==> src/rtl/uart_tx_ctl.sv <==
// rtl/uart_tx_ctl.sv - UART transmitter: FWFT char FIFO to LSbit-first serial frames on a 16x baud enable
module uart_tx_ctl #(
    parameter int NUM_STOP_BITS = 1,
    parameter int PARITY_EN     = 0,
    parameter int PARITY_ODD    = 0
) (
    input  logic       clk_tx,
    input  logic       rst_clk_tx,
    input  logic       baud_x16_en,
    input  logic       char_fifo_empty,
    input  logic [7:0] char_fifo_dout,
    output logic       char_fifo_rd_en,
    output logic       txd_tx,
    output logic       tx_busy,
    output logic       tx_store_qual,
    output logic [1:0] tx_frame_indicator,
    output logic       tx_bit_indicator
);

    localparam logic [2:0] S_IDLE   = 3'd0;
    localparam logic [2:0] S_START  = 3'd1;
    localparam logic [2:0] S_DATA   = 3'd2;
    localparam logic [2:0] S_PARITY = 3'd3;
    localparam logic [2:0] S_STOP   = 3'd4;

    localparam logic [2:0] LAST_STOP = (NUM_STOP_BITS == 2) ? 3'd1 : 3'd0;

    logic [2:0] r_state;
    logic [3:0] r_os_cnt;
    logic [2:0] r_bit_cnt;
    logic [7:0] r_shift;
    logic       r_txd;
    logic       r_rd_en;
    logic [1:0] r_frame_ind;
    logic [1:0] r_old_ind;

    logic [2:0] w_next_bit;
    logic       w_parity;
    logic       w_bit_done;

    assign w_next_bit = r_bit_cnt + 3'd1;
    // Parity comes from the captured character; the FIFO head may already hold the next one.
    assign w_parity   = (^r_shift) ^ (PARITY_ODD != 0);
    assign w_bit_done = (r_os_cnt == 4'd0);

    always_ff @(posedge clk_tx or posedge rst_clk_tx) begin
        if (rst_clk_tx) begin
            r_state     <= S_IDLE;
            r_os_cnt    <= 4'd0;
            r_bit_cnt   <= 3'd0;
            r_shift     <= 8'h00;
            r_txd       <= 1'b1;
            r_rd_en     <= 1'b0;
            r_frame_ind <= 2'b00;
            r_old_ind   <= 2'b10;
        end else begin
            r_rd_en <= 1'b0;
            if (baud_x16_en) begin
                case (r_state)
                    S_IDLE: begin
                        r_txd <= 1'b1;
                        if (!char_fifo_empty) begin
                            r_shift     <= char_fifo_dout;
                            r_rd_en     <= 1'b1;
                            r_txd       <= 1'b0;
                            r_os_cnt    <= 4'd15;
                            r_state     <= S_START;
                            r_frame_ind <= ~r_old_ind;
                            r_old_ind   <= ~r_old_ind;
                        end
                    end
                    S_START: begin
                        if (w_bit_done) begin
                            r_state   <= S_DATA;
                            r_bit_cnt <= 3'd0;
                            r_txd     <= r_shift[0];
                            r_os_cnt  <= 4'd15;
                        end else begin
                            r_os_cnt <= r_os_cnt - 4'd1;
                        end
                    end
                    S_DATA: begin
                        if (w_bit_done) begin
                            r_os_cnt <= 4'd15;
                            if (r_bit_cnt != 3'd7) begin
                                r_bit_cnt <= w_next_bit;
                                r_txd     <= r_shift[w_next_bit];
                            end else if (PARITY_EN != 0) begin
                                r_state <= S_PARITY;
                                r_txd   <= w_parity;
                            end else begin
                                r_state   <= S_STOP;
                                r_bit_cnt <= 3'd0;
                                r_txd     <= 1'b1;
                            end
                        end else begin
                            r_os_cnt <= r_os_cnt - 4'd1;
                        end
                    end
                    S_PARITY: begin
                        if (w_bit_done) begin
                            r_state   <= S_STOP;
                            r_bit_cnt <= 3'd0;
                            r_txd     <= 1'b1;
                            r_os_cnt  <= 4'd15;
                        end else begin
                            r_os_cnt <= r_os_cnt - 4'd1;
                        end
                    end
                    S_STOP: begin
                        if (!w_bit_done) begin
                            r_os_cnt <= r_os_cnt - 4'd1;
                        end else if (r_bit_cnt != LAST_STOP) begin
                            r_bit_cnt <= w_next_bit;
                            r_os_cnt  <= 4'd15;
                        end else if (!char_fifo_empty) begin
                            // Back-to-back frame: straight into START, indicator flips 01<->10.
                            r_shift     <= char_fifo_dout;
                            r_rd_en     <= 1'b1;
                            r_txd       <= 1'b0;
                            r_os_cnt    <= 4'd15;
                            r_state     <= S_START;
                            r_frame_ind <= ~r_old_ind;
                            r_old_ind   <= ~r_old_ind;
                        end else begin
                            r_state     <= S_IDLE;
                            r_txd       <= 1'b1;
                            r_frame_ind <= 2'b00;
                        end
                    end
                    default: begin
                        r_state <= S_IDLE;
                        r_txd   <= 1'b1;
                    end
                endcase
            end
        end
    end

    assign char_fifo_rd_en    = r_rd_en;
    assign txd_tx             = r_txd;
    assign tx_busy            = (r_state != S_IDLE);
    assign tx_frame_indicator = r_frame_ind;
    assign tx_store_qual      = (r_frame_ind != 2'b00);
    assign tx_bit_indicator   = (r_state != S_IDLE) && (r_os_cnt == 4'd15);

endmodule

==> config.mk <==
export PLATFORM = ihp-sg13g2
export DESIGN_NAME = uart_tx_ctl
export DESIGN_NICKNAME = d
export VERILOG_FILES = /design/src/rtl/uart_tx_ctl.sv
export SDC_FILE = /design/constraint.sdc
export NUM_CORES = 1
export LEC_CHECK = 0
export ABC_AREA = 1
export BUFFER_PORTS_ARGS = -buffer_cell sg13g2_buf_2
export CAP_MARGIN = 20
export CORE_MARGIN = 24
export CORE_UTILIZATION = 57
export CTS_CLUSTER_SIZE = 5
export DETAILED_ROUTE_END_ITERATION = 10
export PLACE_DENSITY = 0.8
export SLEW_MARGIN = 10
export SYNTH_ARGS = -nofsm -noshare
export SYNTH_HDL_FRONTEND = slang
export SYNTH_SLANG_ARGS = --single-unit
==> constraint.sdc <==
create_clock -name clk_tx -period 1.1 [get_ports clk_tx]
set_input_delay 0.055 -clock clk_tx [delete_from_list [all_inputs] [get_ports clk_tx]]
set_output_delay 0.055 -clock clk_tx [all_outputs]
set_load 0.02 [all_outputs]
# After elaboration in Yosys (flattened, before gate mapping)
# Index checks and enable logic that the tools add are counted.
[word_totals] regBits=24 latch_bits=0 ramBits=0 rom_bits=0 input_bits=12 out_inout_bits=7 word_cells=92 memories=0
[op_classes] n_addsub=2 multipliers=0 n_div=0 order_cmp=1 eq_ne=15 shift=0 n_mux=48 bitwise_logic=1 n_reduce_logical=17
[ops] cell="3-bit 2-to-1 mux" count=12
[ops] cell="8-bit 2-to-1 mux" count=3
[ops] cell="4-bit 2-to-1 mux" count=4
[ops] cell="2-bit != test (second input constant)" count=8
[ops] cell="8-bit case mux with 2 select lines" count=1
[ops] cell="3-bit case mux with 5 select lines" count=1
[ops] cell="2-bit 2-to-1 mux" count=7
[ops] cell="1-bit 2-to-1 mux" count=13
[ops] cell="4-bit case mux with 3 select lines" count=1
[ops] cell="6-bit AND reduction" count=2
[ops] cell="3-bit nonzero test" count=4
[ops] cell="3-bit case mux with 3 select lines" count=1
[ops] cell="2-bit case mux with 2 select lines" count=2
[ops] cell="8-bit AND reduction" count=1
[ops] cell="3-bit by 2-bit equality test with 1-bit output (second input constant)" count=2
[ops] cell="1-bit case mux with 5 select lines" count=1
[ops] cell="5-bit AND reduction" count=1
[ops] cell="4-bit equality test (second input constant)" count=1
[ops] cell="4-bit zero test" count=1
[ops] cell="3-bit by 4-bit less-than comparator with 1-bit output (second input constant)" count=1
[ops] cell="4-bit AND reduction" count=1
[ops] cell="2-bit nonzero test" count=2
[ops] cell="4-bit by 1-bit subtractor with 4-bit output (second input constant)" count=1
[ops] cell="3-bit by 1-bit adder with 3-bit output (second input constant)" count=1
[ops] cell="other kinds (12)" count=12

# Logic depth before layout (Yosys ltp)
# Gate-level depths: netlist of run 1.
[logic_depth] depth_word=6 mapped_depth=9 mapped_depth_nobuf=8

# Worst setup path after synthesis of run 1
# OpenSTA, ideal clock, no wires.
[synth_path] path_kind="reg-to-reg" from="register r_os_cnt[0]" to="register r_old_ind[0]" setup_ps=123 arrival_ps=856 required_time_ps=977 path_slack_ps=121 stages_incl_launch_ff=8 n_path_buf=1 period_less_slack_ps=979 path_cell_list="dfrbpq_1 nor2_2 nand3_1 nand2_2 nand2_2 nor2_2 buf_8 xor2_1"
[synth_between] elab_chain_cells=3
[synth_lines] element="from (decl)" line="29" rtl="logic [3:0] r_os_cnt;"
[synth_lines] element="from (signal assigned)" line="79" rtl="r_os_cnt <= r_os_cnt - 4'd1;"
[synth_lines] element="from (signal assigned)" line="97" rtl="r_os_cnt <= r_os_cnt - 4'd1;"
[synth_lines] element="from (signal assigned)" line="107" rtl="r_os_cnt <= r_os_cnt - 4'd1;"
[synth_lines] element="4-bit zero test" line="44" rtl="assign w_bit_done = (r_os_cnt == 4'd0);"
[synth_lines] element="2-bit != test (no source line)"
[synth_lines] element="4-bit AND reduction (no source line)"
[synth_lines] element="to (signal assigned)" line="69" rtl="r_old_ind <= ~r_old_ind;"
[synth_lines] element="to (signal assigned)" line="124" rtl="r_old_ind <= ~r_old_ind;"
[synth_lines] element="to (decl)" line="35" rtl="logic [1:0] r_old_ind;"
# No other way between the ends.
# A chain may end at the register's enable or synchronous reset.

# Worst setup path in the final report of run 1
[layout_path] from="register r_os_cnt[1]" to="register r_os_cnt[2]"
[layout_between] elab_chain_cells=3 word_cells_on_any_way=5 cone_classes="1 x add/sub; 3 x mux; 1 x reduce/logical"
[layout_lines] element="4-bit by 1-bit subtractor with 4-bit output or 4-bit zero test (tied branches)"
[layout_lines] element="4-bit 2-to-1 mux (on tied branches)"
[layout_lines] element="4-bit case mux with 3 select lines *" line="59" rtl="case (r_state)"
# Every way passes the cells marked *; elsewhere a longest branch is shown, timed or not.

==> impl_metrics.ini, run 1 <==
[outcome]
status = finished, violations left
violations = negative setup slack

[timing]
skew_ns = 0.00842
tightest_slew_ns = 0.241
max-slew-margin-rel_pct = 90.4
finalHoldViolations = 0
post-route-period-util_pct = 103
drv_fanout = 0
holdWs_ns = 0.0222
fin_ws_ns = -0.0290
setup_viol = 4
rsz0062_at_grt = yes
maxSlewViolCount = 0
clock.fmax_mhz = 886
layout_min_cycle_time_ns = 1.13

[critical_path]
arrival_ns = 1.22
cp-end-kind = register
critPathLaunchType = register
worstRegToRegCells = 9
required_ns = 1.19
cp_max_fo = 4
path_class = register to register

[placed_design]
globalplace.congestion = 0.462
dp.cells = 222
port_buffers = 18
dp_hpwl_mm = 3.55

[floorplanning]
die_x_um = 115
dieArea_mm2 = 0.0132
taps = 0
die_h_um = 115
io_pins = 19
start_util_pct = 59.5
coreArea_mm2 = 0.00429
rows = 17

[clock_network]
htreeDepth = 2
cts_tree = built
cts_buffers = 5
cts.clk_slew.worst_paths_ns = 0.07
insertion_delay_ns = 0.20
clk_path_buf_depth = 2
cts_root_buffer = buf_2
numClockSinks = 24

[layout]
multi_input_area_mm2 = 0.00120
nets = 265
area_delta_synth_final_pct = 23.1
stdcell_count = 251
fillCellCount = 190
drive_gt1_share_pct = 23.1
seqCellArea_mm2 = 0.00118
n_antenna_cell = 0
fin_util_pct = 73.3

[synthesis]
yosysWarnings = 1
synth_seq_cells = 24
yosys.area.top_type_share_pct = 46.1
ys_top_cells_by_count = nand2_1, inv_1, dfrbpq_1
synth_top_cell_by_area = dfrbpq_1
synthFlopType = dfrbpq_1
synth-seq-area-share_pct = 46.1
synth_nets = 203
ys_types = 24
yosys-top-cells-area = dfrbpq_1, nand2_1, inv_1, o21ai_1, nor2_1
syn_area_mm2 = 0.00255
synth.most_common_cell = nand2_1
syn_area_per_cell_um2 = 13.4
synthCells = 191

[global_route]
grt_pass1_wl_mm = 7.37
grt_use_total_pct = 5.08
grt.overflow.total = 0
grt_start_max_net_pins = 9
grt_pass1_vias = 1285
antenna_found_initial = 0

[routing]
num_vias = 1429
vias_per_cell = 5.69
drt-total-wl_mm = 5.13
routedWlPerCell_um = 20.5
postRouteAntennaNets = 0
drt-pass1-iter-count = 4
drt_iter0_drc = 131
route.detailed.drc = 0

[pwr]
p_total_mw = 3.52
leakage_nw = 93.7
vdd.ir_drop.worst_uv = 10300
power_density_mw_per_mm2 = 1120

[min_path]
min_path_cells = 3
hold_class = primary input to register

[flow_run]
max_cap_viol_count = 0
[path summary, 6_finish.rpt]
kind | to | slack (ns) | startpoint
max | r_os_cnt[2] | -0.03 | r_os_cnt[1]
min | r_shift[0] | 0.02 | char_fifo_dout[0]
max reg2reg | r_os_cnt[2] | -0.03 | r_os_cnt[1]
min reg2reg | r_old_ind[0] | 0.29 | r_old_ind[0]
max in group asynchronous | r_shift[5] | 0.57 | rst_clk_tx
min in group asynchronous | r_os_cnt[1] | 0.23 | rst_clk_tx
[registers in the layout, indices dropped and copies added (netlist names)]
| signal | cells |
|---|---|
| char_fifo_rd_en | 1 |
| r_bit_cnt | 3 |
| r_old_ind | 2 |
| r_os_cnt | 4 |
| r_shift | 8 |
| r_state | 3 |
| tx_frame_indicator | 2 |
| txd_tx | 1 |
[placed cells by master, fill, tap and decap left out, types with 2 or more instances in the layout]
master / count
nand3_1: 11
a21oi_2: 2
nand2_2: 11
nor2_2: 7
nor2_1: 17
buf_1: 27
nor2b_1: 2
nand3b_1: 2
a21oi_1: 6
buf_2: 28
buf_8: 2
nand2_1: 41
inv_1: 30
nand2b_1: 3
a21o_1: 2
nor3_1: 3
dfrbpq_2: 3
dfrbpq_1: 21
dlygate4sd3_1: 5
o21ai_1: 18
[final cells by class]
cell class,instances,area share (%)
Multi-Input combinational cell,133,38.1
Clock buffer,5,1.44
Inverter,31,5.43
Sequential cell,24,37.6
Timing Repair Buffer,58,17.4
[where the power goes]
| part | internal [mW] | switching (mW) | total, mW |
|---|---|---|---|
| Clock | 0.0912 | 0.175 | 0.266 |
| Combinational | 0.608 | 0.820 | 1.43 |
| Sequential | 1.68 | 0.143 | 1.82 |
| Total | 2.38 | 1.14 | 3.52 |
[logic make-up after synthesis]
| family | share of synthesized area, % |
|---|---|
| and+or+nand+nor | 32.5 |
| DFF | 46.1 |
| buffers and inverters | 9.39 |
| AOI/OAI and AO/OA | 10.9 |
| xor gates and xnor gates | 1.14 |
[timing repair]
| item | CTS | global route |
|---|---|---|
| pin swaps | 1 | 12 |
| endpoints found under the hold margin | 1 | 4 |
| setup buffers | 1 | 18 |
| endpoints found under the setup margin | 11 | 25 |
| cloned | 0 | 0 |
| gates resized for setup | 6 | 19 |
| hold buffers | 1 | 4 |
[critical path: stages (launching register included)]
cell and delay, ns:
dfrbpq_2 0.22, nor2_2 0.09, nand3_1 0.14, buf_2 0.14
nor2_2 0.08, o21ai_1 0.12, buf_1 0.10, nand3_1 0.04
nand2_1 0.05, nand2_1 0.04
[through the flow]
stage,worst slack [ns],TNS (ns),cell area (µm²)
floorplan,0.121,0,2550
global placement,0.0435,0,2760
detailed placement,-0.0386,-0.0796,2760
CTS,0.00681,0,2850
global route,-0.121,-0.828,3140
finish,-0.0290,-0.0487,3140
[per-layer routing]
metal | vias to the layer above | track usage, % | wire, µm
Metal4 | 0 | 0 | 331
Metal1 | 738 | - | -
Metal2 | 625 | 13.4 | 2790
Metal3 | 66 | 7.66 | 2010
Metal5 | - | 0 | 0
Power figures use the tool's default switching activity.
==> run 2: changes to the inputs <==
- CORE_MARGIN: 24 -> 17
- CTS_BUF_LIST: unset -> sg13g2_buf_16
==> run 2 against run 1 <==
  * Worst setup slack improved by 0.025 ns
  * Via count is 3.8% lower
  * The flow still finishes with violations (negative setup slack)
  * Clock skew fell by 0.0064 ns
  * Critical path depth fell by 1
  * Final area rose by 1.2%
  * Cell count shrank 2.8%
  * Largest power group unchanged
  * Total power increased by 19%
  * Non-clock buffer count decreased by 7
  * Sequential cell count did not move
  * First-iteration DRC count shrank 27%
  * Register-to-register slack improved by 0.02 ns
  * Highest routed layer is now Metal5
  * Die area is 23% lower
==> impl_metrics.ini, run 2 (same netlist as run 1, synthesis figures left out) <==
[outcome]
status = finished, violations left
violations = negative setup slack

[routing]
routedWlPerCell_um = 20.3
route.detailed.drc = 0
vias_per_cell = 5.63
drt-pass1-iter-count = 4
drt-total-wl_mm = 4.95
drt_iter0_drc = 95
postRouteAntennaNets = 0
num_vias = 1374

[layout]
drive_gt1_share_pct = 20.9
n_antenna_cell = 0
largest_registers = r_shift: 8 flops, r_os_cnt: 4 flops
largest-register = r_shift
nets = 258
largest_reg_flops = 8
fillCellCount = 207
final_common_cell = nand2_1
stdcell_count = 244
area_delta_synth_final_pct = 24.6
fin_util_pct = 74.7
final_cell_mix = nand2_1, inv_1, buf_1
design_area_mm2 = 0.00318

[critical_path]
worstRegToRegCells = 8
cpMostUsedCell = inv_1
critPathLaunchType = register
path_class = register to register
crit_buf_inv = 3
slowest_delay_ns = 0.17
r2r-end = r_os_cnt[3]
cp_max_fo = 4
cp-end-kind = register
required_ns = 1.11
crit-reg2reg-launch = r_os_cnt[3]
rrSetupSlack_ns = -0.004
arrival_ns = 1.11
critPathSlowestCell = dfrbpq_1
critical_path.top_delay_family = buffers and inverters
crit_path_cell_trace = inv_1 > nand3_1 > buf_2 > nor2_2 > o21ai_1 > inv_1 > nor2_1 > a21oi_1

[floorplanning]
start_util_pct = 59.9
die_h_um = 101
coreArea_mm2 = 0.00426
io_pins = 19
taps = 0
die_x_um = 101
dieArea_mm2 = 0.0102
rows = 17

[clock_network]
clk_path_buf_depth = 2
cts_buffers = 5
cts.clk_slew.worst_paths_ns = 0.02
cts_tree = built
htreeDepth = 2
numClockSinks = 24
insertion_delay_ns = 0.13
cts_root_buffer = buf_16

[placed_design]
dp.cells = 224
globalplace.congestion = 0.477
port_buffers = 18
dp_hpwl_mm = 3.59
dpl_cell_area_mm2 = 0.00278

[min_path]
hold_class = primary input to register
hold_start = char_fifo_dout[2]
min_path_cells = 3
hold-path-endpoint = r_shift[2]

[timing]
finalHoldViolations = 0
max-slew-margin-rel_pct = 90.9
maxSlewViolCount = 0
tightest_slew_ns = 0.227
post-route-period-util_pct = 100
clock.fmax_mhz = 906
setup_viol = 2
skew_ns = 0.00203
fin_ws_ns = -0.00432
drv_fanout = 0
rsz0062_at_grt = yes
layout_min_cycle_time_ns = 1.10

[global_route]
grt.overflow.total = 0
antenna_found_initial = 0
grt_util_metal2_pct = 18.4
grt_pass1_wl_mm = 7.76
grt_util_metal3_pct = 9.71
grt_use_total_pct = 6.75
grt_start_max_net_pins = 9
top_usage_layer = Metal2
gr-usage-metal4_pct = 0.142
grt_pass1_vias = 1307

[pwr]
power_density_mw_per_mm2 = 1310
leakage_nw = 87.6
vdd.ir_drop.worst_uv = 18000

[flow_run]
max_cap_viol_count = 0
## run 2: changes by cell type in the layout (fill, tap and decap cells not counted), moves of 2 or more
| cell | delta |
|---|---|
| buf_2 | -5 |
| buf_16 | +5 |
| dlygate4sd3_1 | -5 |
| nor2_2 | +2 |
| nand2_2 | -6 |
| nor2_1 | -2 |
| nand2_1 | +6 |
## run 2: worst register-to-register path, stage by stage (launching register included)
cell,delay (ns)
dfrbpq_1,0.17
inv_1,0.09
nand3_1,0.16
buf_2,0.14
nor2_2,0.09
o21ai_1,0.12
inv_1,0.08
nor2_1,0.05
a21oi_1,0.07
## run 2: repair_timing
item,4_1_cts,5_1_grt
setup buffers,1,14
gates resized for setup,2,16
pin swaps,1,10
endpoints found under the setup margin,7,23
hold buffers,0,0
endpoints found under the hold margin,0,0
## run 2: stage by stage
stage	total power, mW	setup WS (ns)	hold slack [ns]	TNS (ns)
global placement	2.96	0.0580	0.219	0
CTS	3.97	0.0157	0.0804	0
detailed placement	3.02	0.0159	0.225	0
global route	4.41	-0.0876	0.0818	-1.02
floorplan	2.67	0.121	0.154	0
finish	4.17	-0.00432	0.0854	-0.00490
## run 2: worst max path at each step
stage                     slack (ns)  cells after the start           end        start
after floorplan                 0.12                      7  r_old_ind[0]  r_os_cnt[0]
after global placement          0.06                      8    r_shift[1]   r_state[0]
after detailed placement        0.02                      8    r_shift[4]   r_state[0]
final                         -0.004                      8   r_os_cnt[3]  r_os_cnt[3]
after CTS                       0.02                      8    r_shift[0]   r_state[0]
after global routing           -0.09                      8   r_os_cnt[3]  r_os_cnt[3]
## run 2: area by class of cell
type	instances	area [µm²]	share of cell area, %
clock buffer	5	227	7.13
inverter	31	172	5.42
multi-input combinational	133	1160	36.6
sequential	24	1180	37.1
timing repair buffer	51	435	13.7
## run 2: routing by layer
layer	vias up	wire length [µm]
Metal5	-	11
Metal4	3	289
Metal3	55	1930
Metal2	592	2720
Metal1	724	-
## run 2: power by group
part           switching (mW)  internal [mW]
Clock                   0.259          0.661
Sequential              0.137           1.69
Combinational           0.827          0.592
==> run 3: changes to the inputs <==
- SETUP_SLACK_MARGIN: unset -> 0.2
==> run 3 against run 2 <==
  * The flow now finishes without violations
  * Sequential share of layout area decreased by 1.7 points
  * First-iteration DRC count grew 56%
  * Count of clock-buffer cells in the layout is the same
  * Total power increased by 5.3%
  * Die area unchanged
  * Clock power increased by 2.3%
  * Highest routed layer is now Metal4
==> impl_metrics.ini, run 3 (same netlist as run 1, synthesis figures left out) <==
[outcome]
status = finished clean

[layout]
final_common_cell = nand2_1
fillCellCount = 161
largest-register = r_shift
design_area_mm2 = 0.00335
largest_reg_flops = 8
seqCellArea_mm2 = 0.00119
n_antenna_cell = 0
nets = 261
fin_util_pct = 78.6
drive_gt1_share_pct = 33.6
area_delta_synth_final_pct = 31.2
multi_input_area_mm2 = 0.00125
final_cell_mix = nand2_1, inv_1, buf_2
largest_registers = r_shift: 8 flops, r_os_cnt: 4 flops

[pwr]
comb_power_share_pct = 36.2
p_switching_mw = 1.35
leakage_nw = 86.7
p_seq_share_pct = 42.3
internal_power_mw = 3.04
p_clk_share_pct = 21.4
power_density_mw_per_mm2 = 1310
vdd.ir_drop.worst_uv = 14100
p_sw_share_pct = 30.7

[routing]
num_vias = 1542
vias_per_cell = 6.17
drt-total-wl_mm = 5.84
drt-pass1-iter-count = 4
postRouteAntennaNets = 0
route.detailed.drc = 0
routedWlPerCell_um = 23.4
drt_iter0_drc = 148

[critical_path]
critPathLaunchType = register
path_class = register to register
r2r-end = r_shift[0]
required_ns = 1.10
slowest_delay_ns = 0.19
rrSetupSlack_ns = 0.02
worstRegToRegCells = 9
crit-reg2reg-launch = r_os_cnt[2]
cp_max_fo = 5
crit_path_cell_trace = inv_2 > nand3_1 > buf_1 > nand2_2 > nand2_2 > nor2_2 > buf_2 > nand2_1 > o21ai_1
crit_buf_inv = 3
arrival_ns = 1.09
cpMostUsedCell = nand2_2
critPathSlowestCell = dfrbpq_2
cp-end-kind = register
critical_path.top_delay_family = simple AND/OR/NAND/NOR gates

[timing]
maxSlewViolCount = 0
holdWs_ns = 0.0843
skew_ns = 0.00243
finalSetupTns_ns = 0
drv_fanout = 0
rsz0062_at_grt = yes
clock.fmax_mhz = 922
layout_min_cycle_time_ns = 1.08
post-route-period-util_pct = 98.6
finalHoldViolations = 0
setup_viol = 0
tightest_slew_ns = 0.229
max-slew-margin-rel_pct = 90.9

[clock_network]
cts_buffers = 5
cts_root_buffer = buf_16
numClockSinks = 24
cts.clk_slew.worst_paths_ns = 0.02
htreeDepth = 2
clk_path_buf_depth = 2
insertion_delay_ns = 0.14
cts_tree = built

[min_path]
min_path_cells = 3
hold_class = primary input to register
hold-path-endpoint = r_shift[7]
hold_start = char_fifo_dout[7]

[floorplanning]
die_h_um = 101
start_util_pct = 59.9
dieArea_mm2 = 0.0102
rows = 17
die_x_um = 101
coreArea_mm2 = 0.00426
io_pins = 19
taps = 0

[global_route]
grt_start_max_net_pins = 9
grt_pass1_wl_mm = 8.76
grt.overflow.total = 0
antenna_found_initial = 0
grt_pass1_vias = 1419
grt_use_total_pct = 7.57

[placed_design]
dpl_cell_area_mm2 = 0.00277
globalplace.congestion = 0.508
port_buffers = 18
dp_hpwl_mm = 3.61

[flow_run]
max_cap_viol_count = 0
## run 3: cell types whose count changed in the layout (fill, tap and decap cells not counted), moves of 2 or more
cell	change
dfrbpq_2	+4
a21oi_1	-2
nand2_2	+16
inv_2	+3
a21oi_2	+2
nand2_1	-16
buf_2	+3
buf_1	-2
dfrbpq_1	-4
## run 3: how the worst max path moves through the flow
stage / start / end / slack [ns] / cells past startpoint
final: r_os_cnt[2] / r_shift[0] / 0.02 / 9
after global routing: r_os_cnt[1] / r_shift[2] / -0.06 / 9
after CTS: r_os_cnt[0] / r_shift[0] / 0.07 / 9
after detailed placement: r_state[2] / r_bit_cnt[0] / 0.03 / 7
after global placement: r_state[1] / tx_frame_indicator[0] / 0.08 / 7
after floorplan: r_os_cnt[1] / r_old_ind[0] / 0.13 / 7
## run 3: layout make-up
cell class	count	share of cell area, %
inverters	31	5.47
clock inverters	3	0.488
clock buffers	5	6.78
repair buffers	54	14.5
multi-input cells	133	37.3
flip-flops and latches	24	35.4
## run 3: what timing repair did
action                                  CTS  global route
pin swaps                                13             9
setup buffers                            13             9
gates resized for setup                  28            18
hold endpoints to repair                  0             0
hold buffers                              0             0
endpoints found under the setup margin   26            26
## run 3: per-layer routing
layer | global-route usage [%] | up-vias | wire length, µm
Metal1 | - | 733 | -
Metal2 | 20.7 | 694 | 2930
Metal3 | 10.3 | 115 | 2230
Metal4 | 0.898 | 0 | 674
Metal5 | 0 | - | 0
## run 3: power groups by stage
| stage | Combinational, mW | Clock, mW | Sequential [mW] |
|---|---|---|---|
| floorplan | 0.841 | 0 | 1.85 |
| global placement | 1.10 | 0 | 1.85 |
| detailed placement | 1.16 | 0 | 1.86 |
| CTS | 1.37 | 0.947 | 1.85 |
| global route | 1.73 | 0.984 | 1.89 |
| finish | 1.59 | 0.941 | 1.86 |
## run 3: metrics by stage
step / std cells / power, mW / worst slack, ns
floorplan: 191 / 2.69 / 0.129
global placement: 220 / 2.96 / 0.0779
detailed placement: 220 / 3.03 / 0.0326
CTS: 241 / 4.16 / 0.0679
global route: 250 / 4.60 / -0.0635
finish: 250 / 4.39 / 0.0153
## run 3: worst register-to-register path: stages (launching register included)
cell and delay [ns]:
dfrbpq_2 0.19, inv_2 0.05, nand3_1 0.13, buf_1 0.11, nand2_2 0.05, nand2_2 0.06
nor2_2 0.11, buf_2 0.14, nand2_1 0.06, o21ai_1 0.04
